==> src/rtl/pe_result_accumulator.sv <==
// Receive-side accumulator for the adder-PE array: re-times issue valid/last to the PE output,
// sums one output pixel with bias and saturation, and queues finished pixels behind valid/ready.

module pe_result_accumulator_chk #(
   parameter int CNT_W     = 3,
   parameter int OUT_DEPTH = 4
) (
   input  logic             clk,
   input  logic             nrst,
   input  logic             push_req,
   input  logic             pop,
   input  logic [CNT_W-1:0] count
);

   // A finished pixel must never arrive at a full FIFO unless the head leaves in the same cycle.
   a_push_into_full: assert property (@(posedge clk) disable iff (!nrst)
      (push_req && (count == CNT_W'(OUT_DEPTH))) |-> pop);

   a_count_bound: assert property (@(posedge clk) disable iff (!nrst)
      count <= CNT_W'(OUT_DEPTH));

endmodule

module pe_result_accumulator #(
   parameter int PE_DATA_W  = 14,
   parameter int PE_LATENCY = 7,
   parameter int ACC_W      = 24,
   parameter int OUT_DEPTH  = 4
) (
   input  logic                        clk,
   input  logic                        nrst,
   input  logic                        issue_vld,
   input  logic                        issue_last,
   output logic                        issue_rdy,
   input  logic signed [ACC_W-1:0]     bias,
   input  logic signed [PE_DATA_W-1:0] pe_result,
   output logic signed [ACC_W-1:0]     out_data,
   output logic                        out_vld,
   input  logic                        out_rdy,
   output logic                        sat_flag
);

   localparam int PTR_W = $clog2(OUT_DEPTH);
   localparam int CNT_W = PTR_W + 1;
   localparam int INF_W = $clog2(OUT_DEPTH + PE_LATENCY + 1) + 1;
   localparam logic [ACC_W-1:0] ACC_MIN_C = {1'b1, {(ACC_W-1){1'b0}}};
   localparam logic [ACC_W-1:0] ACC_MAX_C = {1'b0, {(ACC_W-1){1'b1}}};

   typedef enum logic [0:0] {
      IDLE = 1'b0,
      RUN  = 1'b1
   } state_t;

   // Returns {neg_saturated, clamped_sum}.
   function automatic logic [ACC_W:0] sat_add(input logic [ACC_W-1:0] a,
                                              input logic [PE_DATA_W-1:0] p);
      logic [ACC_W:0] wide;
      wide = {a[ACC_W-1], a} + {{(ACC_W+1-PE_DATA_W){p[PE_DATA_W-1]}}, p};
      if (wide[ACC_W] != wide[ACC_W-1]) begin
         if (wide[ACC_W]) begin
            sat_add = {1'b1, ACC_MIN_C};
         end else begin
            sat_add = {1'b0, ACC_MAX_C};
         end
      end else begin
         sat_add = {1'b0, wide[ACC_W-1:0]};
      end
   endfunction

   function automatic logic [INF_W-1:0] count_ones(input logic [PE_LATENCY-1:0] vec);
      count_ones = '0;
      for (int i = 0; i < PE_LATENCY; i++) begin
         count_ones = count_ones + INF_W'(vec[i]);
      end
   endfunction

   logic [PE_LATENCY-1:0] vld_sr_r, last_sr_r;
   logic [PE_LATENCY-1:0] vld_sr_nxt_s, last_sr_nxt_s;
   logic                  d_vld_s, d_last_s;
   state_t                state_r, state_nxt_s;
   logic [ACC_W-1:0]      acc_r, acc_nxt_s, base_s, push_data_s;
   logic [ACC_W:0]        sum_pack_s;
   logic                  push_req_s, sat_hit_s, sat_flag_r;

   logic [ACC_W-1:0]      mem_r [OUT_DEPTH];
   logic [PTR_W-1:0]      wr_ptr_r, rd_ptr_r, wr_ptr_nxt_s, rd_ptr_nxt_s;
   logic [CNT_W-1:0]      count_r, count_nxt_s, remaining_s;
   logic                  pop_s, full_s, push_ok_s, head_from_push_s;
   logic [ACC_W-1:0]      head_nxt_s, out_data_r;
   logic                  out_vld_r, issue_rdy_r;
   logic [INF_W-1:0]      credit_use_s;

   // Beat k on the issue side lines up with pe_result exactly PE_LATENCY cycles later.
   always_comb begin
      vld_sr_nxt_s  = {vld_sr_r[PE_LATENCY-2:0], issue_vld};
      last_sr_nxt_s = {last_sr_r[PE_LATENCY-2:0], issue_vld && issue_last};
      d_vld_s       = vld_sr_r[PE_LATENCY-1];
      d_last_s      = last_sr_r[PE_LATENCY-1];
   end

   // Pixel sequencing: first beat adds bias, last beat pushes the finished sum.
   always_comb begin
      state_nxt_s = state_r;
      acc_nxt_s   = acc_r;
      push_req_s  = 1'b0;
      sat_hit_s   = 1'b0;
      base_s      = acc_r;
      if (state_r == IDLE) begin
         base_s = bias;
      end else begin
         base_s = acc_r;
      end
      sum_pack_s  = sat_add(base_s, pe_result);
      push_data_s = sum_pack_s[ACC_W-1:0];
      if (d_vld_s) begin
         sat_hit_s = sum_pack_s[ACC_W];
         case (state_r)
            IDLE: begin
               if (d_last_s) begin
                  push_req_s = 1'b1;
               end else begin
                  acc_nxt_s   = sum_pack_s[ACC_W-1:0];
                  state_nxt_s = RUN;
               end
            end
            RUN: begin
               if (d_last_s) begin
                  push_req_s  = 1'b1;
                  state_nxt_s = IDLE;
               end else begin
                  acc_nxt_s = sum_pack_s[ACC_W-1:0];
               end
            end
            default: begin
               state_nxt_s = IDLE;
            end
         endcase
      end else begin
         state_nxt_s = state_r;
      end
   end

   // Delay lines, accumulator, FSM state and sticky saturation flag.
   always_ff @(posedge clk or negedge nrst) begin
      if (!nrst) begin
         vld_sr_r   <= '0;
         last_sr_r  <= '0;
         state_r    <= IDLE;
         acc_r      <= '0;
         sat_flag_r <= 1'b0;
      end else begin
         vld_sr_r   <= vld_sr_nxt_s;
         last_sr_r  <= last_sr_nxt_s;
         state_r    <= state_nxt_s;
         acc_r      <= acc_nxt_s;
         sat_flag_r <= sat_flag_r || sat_hit_s;
      end
   end

   // FIFO bookkeeping; the output register is loaded with next cycle's head directly.
   always_comb begin
      pop_s            = out_vld_r && out_rdy;
      full_s           = (count_r == CNT_W'(OUT_DEPTH));
      push_ok_s        = push_req_s && (!full_s || pop_s);
      count_nxt_s      = count_r + CNT_W'(push_ok_s) - CNT_W'(pop_s);
      remaining_s      = count_r - CNT_W'(pop_s);
      rd_ptr_nxt_s     = rd_ptr_r + PTR_W'(pop_s);
      wr_ptr_nxt_s     = wr_ptr_r + PTR_W'(push_ok_s);
      head_from_push_s = push_ok_s && (remaining_s == '0);
      if (head_from_push_s) begin
         head_nxt_s = push_data_s;
      end else begin
         head_nxt_s = mem_r[rd_ptr_nxt_s];
      end
      // Credits cover results already queued plus every last beat still in the PE pipe.
      credit_use_s = INF_W'(count_nxt_s) + count_ones(last_sr_nxt_s);
   end

   // FIFO storage, pointers, registered head and registered credit.
   always_ff @(posedge clk or negedge nrst) begin
      if (!nrst) begin
         for (int i = 0; i < OUT_DEPTH; i++) begin
            mem_r[i] <= '0;
         end
         wr_ptr_r    <= '0;
         rd_ptr_r    <= '0;
         count_r     <= '0;
         out_vld_r   <= 1'b0;
         out_data_r  <= '0;
         issue_rdy_r <= 1'b1;
      end else begin
         if (push_ok_s) begin
            mem_r[wr_ptr_r] <= push_data_s;
         end
         wr_ptr_r    <= wr_ptr_nxt_s;
         rd_ptr_r    <= rd_ptr_nxt_s;
         count_r     <= count_nxt_s;
         out_vld_r   <= (count_nxt_s != '0);
         out_data_r  <= head_nxt_s;
         issue_rdy_r <= (credit_use_s < INF_W'(OUT_DEPTH));
      end
   end

   assign out_data  = out_data_r;
   assign out_vld   = out_vld_r;
   assign issue_rdy = issue_rdy_r;
   assign sat_flag  = sat_flag_r;

   pe_result_accumulator_chk #(
      .CNT_W     (CNT_W),
      .OUT_DEPTH (OUT_DEPTH)
   ) u_chk (
      .clk      (clk),
      .nrst     (nrst),
      .push_req (push_req_s),
      .pop      (pop_s),
      .count    (count_r)
   );

endmodule

==> config.mk <==
export PLATFORM = ihp-sg13g2
export DESIGN_NAME = pe_result_accumulator
export DESIGN_NICKNAME = d
export VERILOG_FILES = /design/src/rtl/pe_result_accumulator.sv
export SDC_FILE = /design/constraint.sdc
export NUM_CORES = 1
export LEC_CHECK = 0
export BUFFER_PORTS_ARGS = -buffer_cell sg13g2_buf_1
export CAP_MARGIN = 25
export CORE_MARGIN = 20
export CORE_UTILIZATION = 57
export CTS_BUF_LIST = sg13g2_buf_8
export CTS_CLUSTER_DIAMETER = 150
export DETAILED_ROUTE_END_ITERATION = 12
export PLACE_DENSITY = 0.78
export SYNTH_ARGS = -nofsm -noshare
export SYNTH_HDL_FRONTEND = slang
export SYNTH_SLANG_ARGS = --single-unit
==> constraint.sdc <==
create_clock -name clk -period 2.3 [get_ports clk]
set_input_delay 0.345 -clock clk [delete_from_list [all_inputs] [get_ports clk]]
set_output_delay 0.345 -clock clk [all_outputs]
set_load 0.005 [all_outputs]
==> run metrics, run 1 <==
RePlAce Congestion 0.5060; fraction of layout cells with a size suffix above 1 9.750%; worst skew pair latency 0.31 ns; H-tree levels 5; most common cell in the netlist dfrbpq_1; Root Driver buf_8; leading area contributor after synthesis dfrbpq_1; Initial Util 58.64%; reg2reg end out_data[17]$_DFF_PN0_; Ys Warns 1; chip height 214.4 um; total CTS buffers 49; die width 214.4 um; Tcrit/Tclk final 93.67%; syn nets 1057; final setup TNS 0 ns; synth cell count leaders dfrbpq_1 (169), o21ai_1 (128), nand2_1 (120), a21oi_1 (68), buf_1 (54); Post-Synthesis Cells 1014; peak supply drop 10130 uV; total power 12.37 mW; Max Fanout on Critical Path 8; worst reg-to-reg setup slack 0.15 ns; post-route ant nets 0; post-DR wirelength/cell 26.73 um; CP max stage delay 0.29 ns; Fmax 464.2 MHz; CP Cell Sequence buf_8, mux2_2, nor3_1, or3_1, a21oi_2, a221oi_1, buf_2, o21ai_1, mux2_1, nor4_2, buf_4, o21ai_1; DP Wirelength 24620 um; XOR/XNOR Fraction of Synth Area 3.350%; Nets 1236; Min Clock Period, post-route 2.154 ns; Mapped Area 0.01733 mm^2; Crit Reg-Reg Startpoint state_r$_DFFE_PN0P_; first-pass GRT wire length 51520 um; Leak 775.6 nW; DRT iter0 DRCs 381; R2R cell count 12; Compound-Gate Fraction of Synth Area 16.57%; Main synth FF type dfrbpq_1; drt first pass iters 5; grt ovf 0; DR vias/cell 6.499; crit-path most repeated cell o21ai_1; CP Class reg -> reg; via count 7799; Data arrival, critical path 2.33 ns; hold path start issue_vld; synthesized-area fraction occupied by and/or/nand/nor cells 15.73%; synth top area cells dfrbpq_1 (48%), o21ai_1 (6.7%), mux4_1 (5.9%), nand2_1 (5.0%), a21oi_1 (3.6%); Seq/Total Area, Yosys 47.77%; area grow syn2layout 11.51%; Crit. End Element flip-flop; status complete, but fails checks; diodes inserted 0; Yosys reg bits 169; hold endpoint vld_sr_r[0]$_DFF_PN0_; Hold Path Cell Cnt 1; Slew Limit Fails 0; worst hold path type in -> reg; Tapcells 0; max-fanout violation count 1; Post-Route WL 32070 um; final setup fails 0; GRT Total Usage 9.509%; initial antenna violation count 0; routed length on Metal4 895 um; largest net degree at the start of global routing 17; core box area 0.02956 mm^2; Data required, critical path 2.48 ns; cell family with most CP delay compound AO/OA/AOI/OAI gates; worst rel slew slack 75.92%; Buffers on Ports 69; RSZ-0062 raised after global routing no; Max Used Layer Metal5; # clock sinks 169; Cell Rows 45; WP depth 12; final core utilization 65.38%; slowest library cell on the worst path o21ai_1; Metal3 wire length 13890 um; Yosys cell types 39; Setup crit start kind flip-flop; Slew @ Worst Pin 0.6038 ns; Max Buffers Root-to-Sink 3; Filler Cell Count 1388; vias in the first global route 7959; clk slew on worst S/H paths 0.03 ns; power per cell area 640.3 mW/mm^2; skew final 0.009274 ns; max-cap violation count 0; TritonCTS clock tree built; Ports 70; failing checks max-fanout violations; DRC viols 0; synthesized area per cell 17.09 um^2; largest family of logic cells by synthesized area compound AO/OA/AOI/OAI gates; Metal2 Routed Length 17280 um; Buf/Inv on CP 3; Final Hold Violating Endpoints 0; WHS 0.1380 ns; Die ar. 0.04595 mm^2; post-synth top area share 47.77%; multiplexer share of the synthesized area 9.622%
-- layer usage --
metal,global-route usage [%],vias to the layer above
Metal1,-,4042
Metal5,0,-
Metal4,0.02915,2
Metal3,14.70,168
Metal2,24.38,3587
-- state kept, by name (all words and copies together) (netlist names), 2 cells and up --
signal and cells:
acc_r 24, vld_sr_r 7, count_r 3, mem_r 96, last_sr_r 7, wr_ptr_r 2
rd_ptr_r 2, out_data 24
-- repair_timing --
item,in CTS,in global routing
hold buffers,0,0
resized for setup,0,18
setup buffers,0,12
setup endpoints to repair,0,136
-- power by group --
part | internal (mW) | total, mW | switching (mW)
sequential | 5.67 | 6.12 | 0.452
combinational | 1.85 | 3.80 | 1.95
clock | 1.57 | 2.45 | 0.879
total | 9.10 | 12.4 | 3.28
-- through the flow --
| stage | area, um^2 | std cells | worst slack [ns] |
|---|---|---|---|
| after floorplan | 17330 | 1014 | 0.3781 |
| after global placement | 17960 | 1130 | 0.06843 |
| after detailed placement | 17960 | 1130 | 0.01698 |
| after CTS | 19160 | 1188 | 0.01201 |
| after global routing | 19330 | 1200 | 0.003498 |
| final | 19330 | 1200 | 0.1456 |
-- cells in the final DEF (no fill, tap or decap), types with 2 or more instances in the layout --
master    Yosys  final
o21ai_1     128    128
a221oi_1     16     16
or4_1         3      3
buf_8         8     51
a21oi_1      68     67
nand3b_1      4      4
nor2_1       52     52
and4_1        2      2
a21oi_2      17     18
nand2_1     120    116
nor3_1       21     21
xnor2_1      28     28
nand2_2       2      6
inv_1        52     61
mux4_1       27     27
dfrbpq_1    169    168
nand2b_1      8      8
a21o_1       15     14
and2_1       39     38
or2_1        25     24
or3_1         6      6
mux2_2        2      3
nor4_1        4      4
nand4_1       3      3
xor2_1       12     12
a22oi_1      39     39
nand3_1      14     14
mux2_1       33     32
nor4_2        2      2
buf_2        17     24
and3_1        4      4
nor2b_1       8      8
buf_4         6      5
buf_1        54    184
-- how the worst max path moves through the flow --
stage	from	end	slack (ns)
finish	state_r$_DFFE_PN0P_	out_data[17]$_DFF_PN0_	0.15
global route	state_r$_DFFE_PN0P_	out_data[13]$_DFF_PN0_	0.003
CTS	state_r$_DFFE_PN0P_	mem_r[47]$_DFFE_PN0P_	0.01
detailed placement	pe_result[3]	out_data[14]$_DFF_PN0_	0.02
global placement	state_r$_DFFE_PN0P_	mem_r[33]$_DFFE_PN0P_	0.07
floorplan	pe_result[5]	acc_r[17]$_DFFE_PN0P_	0.38
-- kinds of logic after synthesis --
family / count (synthesis)
xor+xnor: 40
buf+inv: 140
mux: 62
flops: 169
compound gates: 283
simple gates: 320
-- area by class of cell --
cell class | count | area (um^2) | share of cell area, %
Multi-Input combinational cell | 705 | 7873 | 40.74
Sequential cell | 169 | 8281 | 42.85
Inverter | 53 | 293.9 | 1.521
Clock inverter | 9 | 48.99 | 0.2535
Timing Repair Buffer | 215 | 1673 | 8.656
Clock buffer | 49 | 1156 | 5.981
(Power assumes the default switching activity.)
==> run 2, diff against run 1 <==
--- a/config.mk
+++ b/config.mk
@@ -7,12 +7,13 @@
 export LEC_CHECK = 0
 export BUFFER_PORTS_ARGS = -buffer_cell sg13g2_buf_1
 export CAP_MARGIN = 25
+export CORE_ASPECT_RATIO = 0.75
 export CORE_MARGIN = 20
-export CORE_UTILIZATION = 57
+export CORE_UTILIZATION = 56
 export CTS_BUF_LIST = sg13g2_buf_8
 export CTS_CLUSTER_DIAMETER = 150
 export DETAILED_ROUTE_END_ITERATION = 12
-export PLACE_DENSITY = 0.78
+export PLACE_DENSITY = 0.8
 export SYNTH_ARGS = -nofsm -noshare
 export SYNTH_HDL_FRONTEND = slang
 export SYNTH_SLANG_ARGS = --single-unit
==> constraint.sdc (replaced) <==
create_clock -name clk -period 1.8 [get_ports clk]
set_input_delay 0.27 -clock clk [delete_from_list [all_inputs] [get_ports clk]]
set_output_delay 0.27 -clock clk [all_outputs]
set_load 0.005 [all_outputs]
==> run metrics, run 2 (same netlist as run 1, synthesis figures left out) <==
Largest register FFs 96; Buf/Inv on CP 5; total CTS buffers 49; Data arrival, critical path 2.51 ns; RSZ-0062 raised after global routing yes; Cell Rows 39; post-route ant nets 0; Die ar. 0.04677 mm^2; diodes inserted 0; worst skew pair latency 0.32 ns; Post-Route WL 45310 um; placed insts 1271; max-cap violation count 0; clk slew on worst S/H paths 0.03 ns; vias in the first global route 8994; initial antenna violation count 0; worst hold path type in -> reg; post-DR wirelength/cell 32.60 um; area grow syn2layout 28.19%; core box area 0.02986 mm^2; hold_buf cts 0; peak supply drop 17420 uV; cell family with most CP delay compound AO/OA/AOI/OAI gates; TritonCTS clock tree built; status complete, but fails checks; # clock sinks 169; Ports 70; max-fanout violation count 1; DP Wirelength 27360 um; Fmax 430.9 MHz; skew final 0.01913 ns; Data required, critical path 1.99 ns; grt ovf 0; slowest library cell on the worst path o21ai_1; Crit. End Element flip-flop; Tapcells 0; Setup crit start kind flip-flop; RePlAce Congestion 0.4972; Initial Util 58.04%; fraction of layout cells with a size suffix above 1 18.20%; H-tree levels 5; Slew @ Worst Pin 0.5024 ns; Slew Limit Fails 0; Min Clock Period, post-route 2.321 ns; total power 17.49 mW; chip height 192.4 um; GRT Total Usage 11.09%; most flop-heavy register mem_r; largest net degree at the start of global routing 17; DRT iter0 DRCs 824; crit-path most repeated cell mux2_1; final setup fails 146; highest-count cells in the layout ignoring fill and taps buf_1 (302), dfrbpq_1 (168), o21ai_1 (128); CP Class reg -> reg; via count 9732; die width 243.1 um; Tcrit/Tclk final 128.9%; DR vias/cell 7.001; Nets 1426; DRC viols 0; CP Cell Sequence buf_8, mux2_1, a21oi_1, or2_1, a22oi_1, a221oi_1, buf_2, buf_1, o21ai_1, buf_1, mux2_1, o21ai_1, buf_8, mux2_1; Final Hold Violating Endpoints 0; Cell Count, Final, Fillers Out 1390; CP max stage delay 0.26 ns; failing checks max-fanout violations, negative setup slack; Buffers on Ports 69; power per cell area 787.1 mW/mm^2; Max Buffers Root-to-Sink 3; commonest non-fill, non-tap cell in the layout buf_1; worst rel slew slack 79.96%; Final Worst Setup Slack -0.5206 ns; first-pass GRT wire length 61370 um; drt first pass iters 5; Max Fanout on Critical Path 8; Leak 695.7 nW; Root Driver buf_8
[run 2: changes by cell type in the layout (fill, tap and decap cells not counted), moves of 12 or more]
cell     change
a21oi_1     -37
buf_2       +14
a21oi_2     +37
buf_16      +12
buf_8       +38
buf_1      +118
nor3_2      +13
nor3_1      -13
[run 2: per-stage QoR]
| stage | TNS [ns] | hold WS [ns] | instance area (um^2) | utilization, % | setup WS [ns] |
|---|---|---|---|---|---|
| floorplan | -7.136 | 0.1836 | 17530 | - | -0.07800 |
| global placement | -19.77 | 0.1851 | 19520 | 65.35 | -0.2672 |
| detailed placement | -31.63 | 0.1842 | 19520 | 65.35 | -0.3677 |
| CTS | -24.61 | 0.04953 | 21640 | 72.48 | -0.2520 |
| global route | -58.77 | 0.04888 | 22220 | 74.40 | -0.6219 |
| finish | -46.76 | 0.06449 | 22220 | 74.40 | -0.5206 |
[run 2: final timing paths]
path                                         end  slack [ns]                  start  depth (start not counted)
max reg2reg                acc_r[20]$_DFFE_PN0P_       -0.52    state_r$_DFFE_PN0P_                         14
min                        vld_sr_r[0]$_DFF_PN0_        0.06              issue_vld                          1
max                        acc_r[20]$_DFFE_PN0P_       -0.52    state_r$_DFFE_PN0P_                         14
min in group asynchronous  out_data[9]$_DFF_PN0_        0.42                   nrst                          2
max in group asynchronous     sat_flag$_DFF_PN0_        0.88                   nrst                          4
min reg2reg                vld_sr_r[4]$_DFF_PN0_        0.19  vld_sr_r[3]$_DFF_PN0_                          0
[run 2: worst reg2reg max path: stages, from the launching register on]
cell      delay, ns
dfrbpq_2       0.20
buf_8          0.09
mux2_1         0.19
a21oi_1        0.09
or2_1          0.11
a22oi_1        0.14
a221oi_1       0.14
buf_2          0.12
buf_1          0.07
o21ai_1        0.26
buf_1          0.16
mux2_1         0.18
o21ai_1        0.19
buf_8          0.14
mux2_1         0.10
[run 2: final cells by class]
class	instances	area, um^2
inverter	53	295.7
sequential	169	8281
clock buffer	49	1156
clock inverter	9	48.99
timing repair buffer	405	4213
fill	1114	7644
multi-input combinational	705	8223
[run 2: routing by layer]
layer   global-route usage [%]  wire, um  vias to the layer above
Metal4                  0.6215      5133                       25
Metal2                   27.41     21150                     4552
Metal1                       -         -                     4433
Metal3                   17.48     18930                      722
Metal5                       0       103                        -
[run 2: timing repair]
| item | CTS | global route |
|---|---|---|
| pin swaps | 42 | 36 |
| setup buffers | 31 | 31 |
| gates resized for setup | 68 | 46 |
| setup endpoints to repair | 144 | 145 |
[run 2: report_power, final]
| group | internal [mW] | total (mW) | switching (mW) |
|---|---|---|---|
| clock network | 2.01 | 3.17 | 1.16 |
| logic | 3.09 | 6.40 | 3.31 |
| registers | 7.25 | 7.92 | 0.668 |
| total | 12.3 | 17.5 | 5.14 |
==> run 3, diff against run 2 <==
--- a/config.mk
+++ b/config.mk
@@ -6,7 +6,7 @@
 export NUM_CORES = 1
 export LEC_CHECK = 0
 export BUFFER_PORTS_ARGS = -buffer_cell sg13g2_buf_1
-export CAP_MARGIN = 25
+export CAP_MARGIN = 20
 export CORE_ASPECT_RATIO = 0.75
 export CORE_MARGIN = 20
 export CORE_UTILIZATION = 56
==> constraint.sdc (replaced) <==
create_clock -name clk -period 1.8 [get_ports clk]
set_input_delay 0.09 -clock clk [delete_from_list [all_inputs] [get_ports clk]]
set_output_delay 0.09 -clock clk [all_outputs]
set_load 0.005 [all_outputs]
==> run metrics, run 3 (same netlist as run 1, synthesis figures left out) <==
Largest register FFs 96; RSZ-0062 raised after global routing yes; worst rel slew slack 83.66%; Crit Reg-Reg Startpoint state_r$_DFFE_PN0P_; Nets 1376; worst reg-to-reg setup slack -0.23 ns; Post-Route WL 36430 um; diodes inserted 0; Flop pwr share 47.3%; worst setup path endpoint mem_r[37]$_DFFE_PN0P_; Gate power share 33.8%; Max Fanout on Critical Path 6; grt ovf 0; Setup crit start kind flip-flop; largest net degree at the start of global routing 17; clock share of power 18.9%; R2R cell count 15; routed length on Metal4 1478 um; Final Hold Violating Endpoints 0; H-tree levels 5; Metal3 wire length 16750 um; reg2reg end mem_r[37]$_DFFE_PN0P_; DP Wirelength 26820 um; Leak 719.1 nW; Slew Limit Fails 0; Die ar. 0.04677 mm^2; crit path launch state_r$_DFFE_PN0P_; Hold Path Cell Cnt 3; Ports 70; Filler Cell Count 1278; commonest non-fill, non-tap cell in the layout buf_1; drt first pass iters 4; status complete, but fails checks; Data arrival, critical path 2.20 ns; worst skew pair latency 0.31 ns; power per cell area 785.0 mW/mm^2; Max Buffers Root-to-Sink 3; internal power 12.09 mW; post-DR wirelength/cell 27.18 um; DRT iter0 DRCs 507; vias in the first global route 8601; post-route ant nets 0; Slew @ Worst Pin 0.4096 ns; area grow syn2layout 21.96%; total CTS buffers 49; failing checks max-fanout violations, negative setup slack; skew final 0.01138 ns; switch share 27.11%; fraction of layout cells with a size suffix above 1 15.97%; Initial Util 58.04%; final setup TNS -24.79 ns; chip height 192.4 um; most flop-heavy register mem_r; max-cap violation count 0; Final Worst Setup Slack -0.2324 ns; DRC viols 0; core box area 0.02986 mm^2; Root Driver buf_8; Buffers on Ports 69; Tapcells 0; first-pass GRT wire length 57000 um; RePlAce Congestion 0.5002; # clock sinks 169; Metal2 Routed Length 18150 um; Data required, critical path 1.97 ns; final setup fails 143; Cell Rows 39; DP Area 0.01914 mm^2; DR vias/cell 6.396; clk slew on worst S/H paths 0.03 ns; Tcrit/Tclk final 112.9%; Crit. End Element flip-flop; worst hold path type in -> reg; highest-count cells in the layout ignoring fill and taps buf_1 (273), dfrbpq_1 (168), o21ai_1 (128); CP Class reg -> reg; via count 8570; initial antenna violation count 0; TritonCTS clock tree built; max-fanout violation count 1; die width 243.1 um; Psw 4.499 mW; Min Clock Period, post-route 2.032 ns; peak supply drop 10860 uV; Fmax 492.0 MHz; GRT Total Usage 10.32%; design area 0.02114 mm^2
run 3: changes by cell type in the layout (fill, tap and decap cells not counted), moves of 2 or more:
cell     previous run  this run
nor2_1             46        43
buf_2              38        36
buf_4              13        16
buf_16             12         0
nor3_1              8        10
buf_8              89        78
nor3_2             14        12
a21oi_2            55        36
buf_1             302       273
a21oi_1            30        49
nor2_2              7        10
run 3: area by class of cell:
type	count	area, um^2	area share [%]
Inverter	53	293.9	1.391
Timing Repair Buffer	355	3241	15.33
Clock inverter	9	48.99	0.2318
Multi-Input combinational cell	705	8118	38.40
Clock buffer	49	1156	5.468
Sequential cell	169	8281	39.18
run 3: how the worst min path moves through the flow:
stage | from | slack (ns) | end
final | issue_last | 0.03 | last_sr_r[0]$_DFF_PN0_
after global routing | issue_last | 0.02 | last_sr_r[0]$_DFF_PN0_
after CTS | issue_last | 0.001 | last_sr_r[0]$_DFF_PN0_
after detailed placement | vld_sr_r[5]$_DFF_PN0_ | 0.18 | vld_sr_r[6]$_DFF_PN0_
after global placement | vld_sr_r[5]$_DFF_PN0_ | 0.18 | vld_sr_r[6]$_DFF_PN0_
after floorplan | issue_vld | 0.12 | vld_sr_r[0]$_DFF_PN0_
run 3: power groups by stage:
stage	clock (mW)	sequential [mW]	combinational, mW
global placement	0	7.84	4.97
floorplan	0	7.63	3.77
CTS	3.13	7.85	5.45
global route	3.31	7.96	6.11
finish	3.14	7.85	5.61
detailed placement	0	7.86	5.16
run 3: what timing repair did:
item,in CTS,in global routing
endpoints found under the hold margin,1,0
pin swaps,33,43
setup endpoints to repair,145,145
gates resized for setup,37,29
hold buffers,1,0
setup buffers,26,21
run 3: metrics by stage:
step | power (mW) | hold WS (ns) | setup slack (ns) | std cells | utilization (%)
finish | 16.59 | 0.02581 | -0.2324 | 1340 | 70.79
global route | 17.38 | 0.01847 | -0.3871 | 1340 | 70.79
CTS | 16.43 | 0.001364 | -0.1930 | 1320 | 69.80
detailed placement | 13.02 | 0.1842 | -0.3597 | 1235 | 64.11
global placement | 12.80 | 0.1847 | -0.3106 | 1235 | 64.11
floorplan | 11.40 | 0.1222 | -0.07800 | 1014 | -
run 3: worst max-delay path, stage by stage (launching register included):
cell and delay (ns):
dfrbpq_2 0.23, buf_1 0.09, mux2_2 0.21, buf_1 0.10
nor2_2 0.06, o21ai_1 0.07, and2_2 0.10, a221oi_1 0.14
buf_2 0.13, buf_1 0.08, o21ai_1 0.07, buf_4 0.10
buf_1 0.07, xnor2_1 0.15, a21oi_2 0.17, o21ai_1 0.12
run 3: metal layers:
metal / GRT usage, % / part of all wire, % / up-vias
Metal1: - / - / 4344
Metal2: 24.75 / 50 / 3944
Metal3: 17.32 / 46 / 276
Metal4: 0 / 4.1 / 6
Metal5: 0 / 0.12 / -
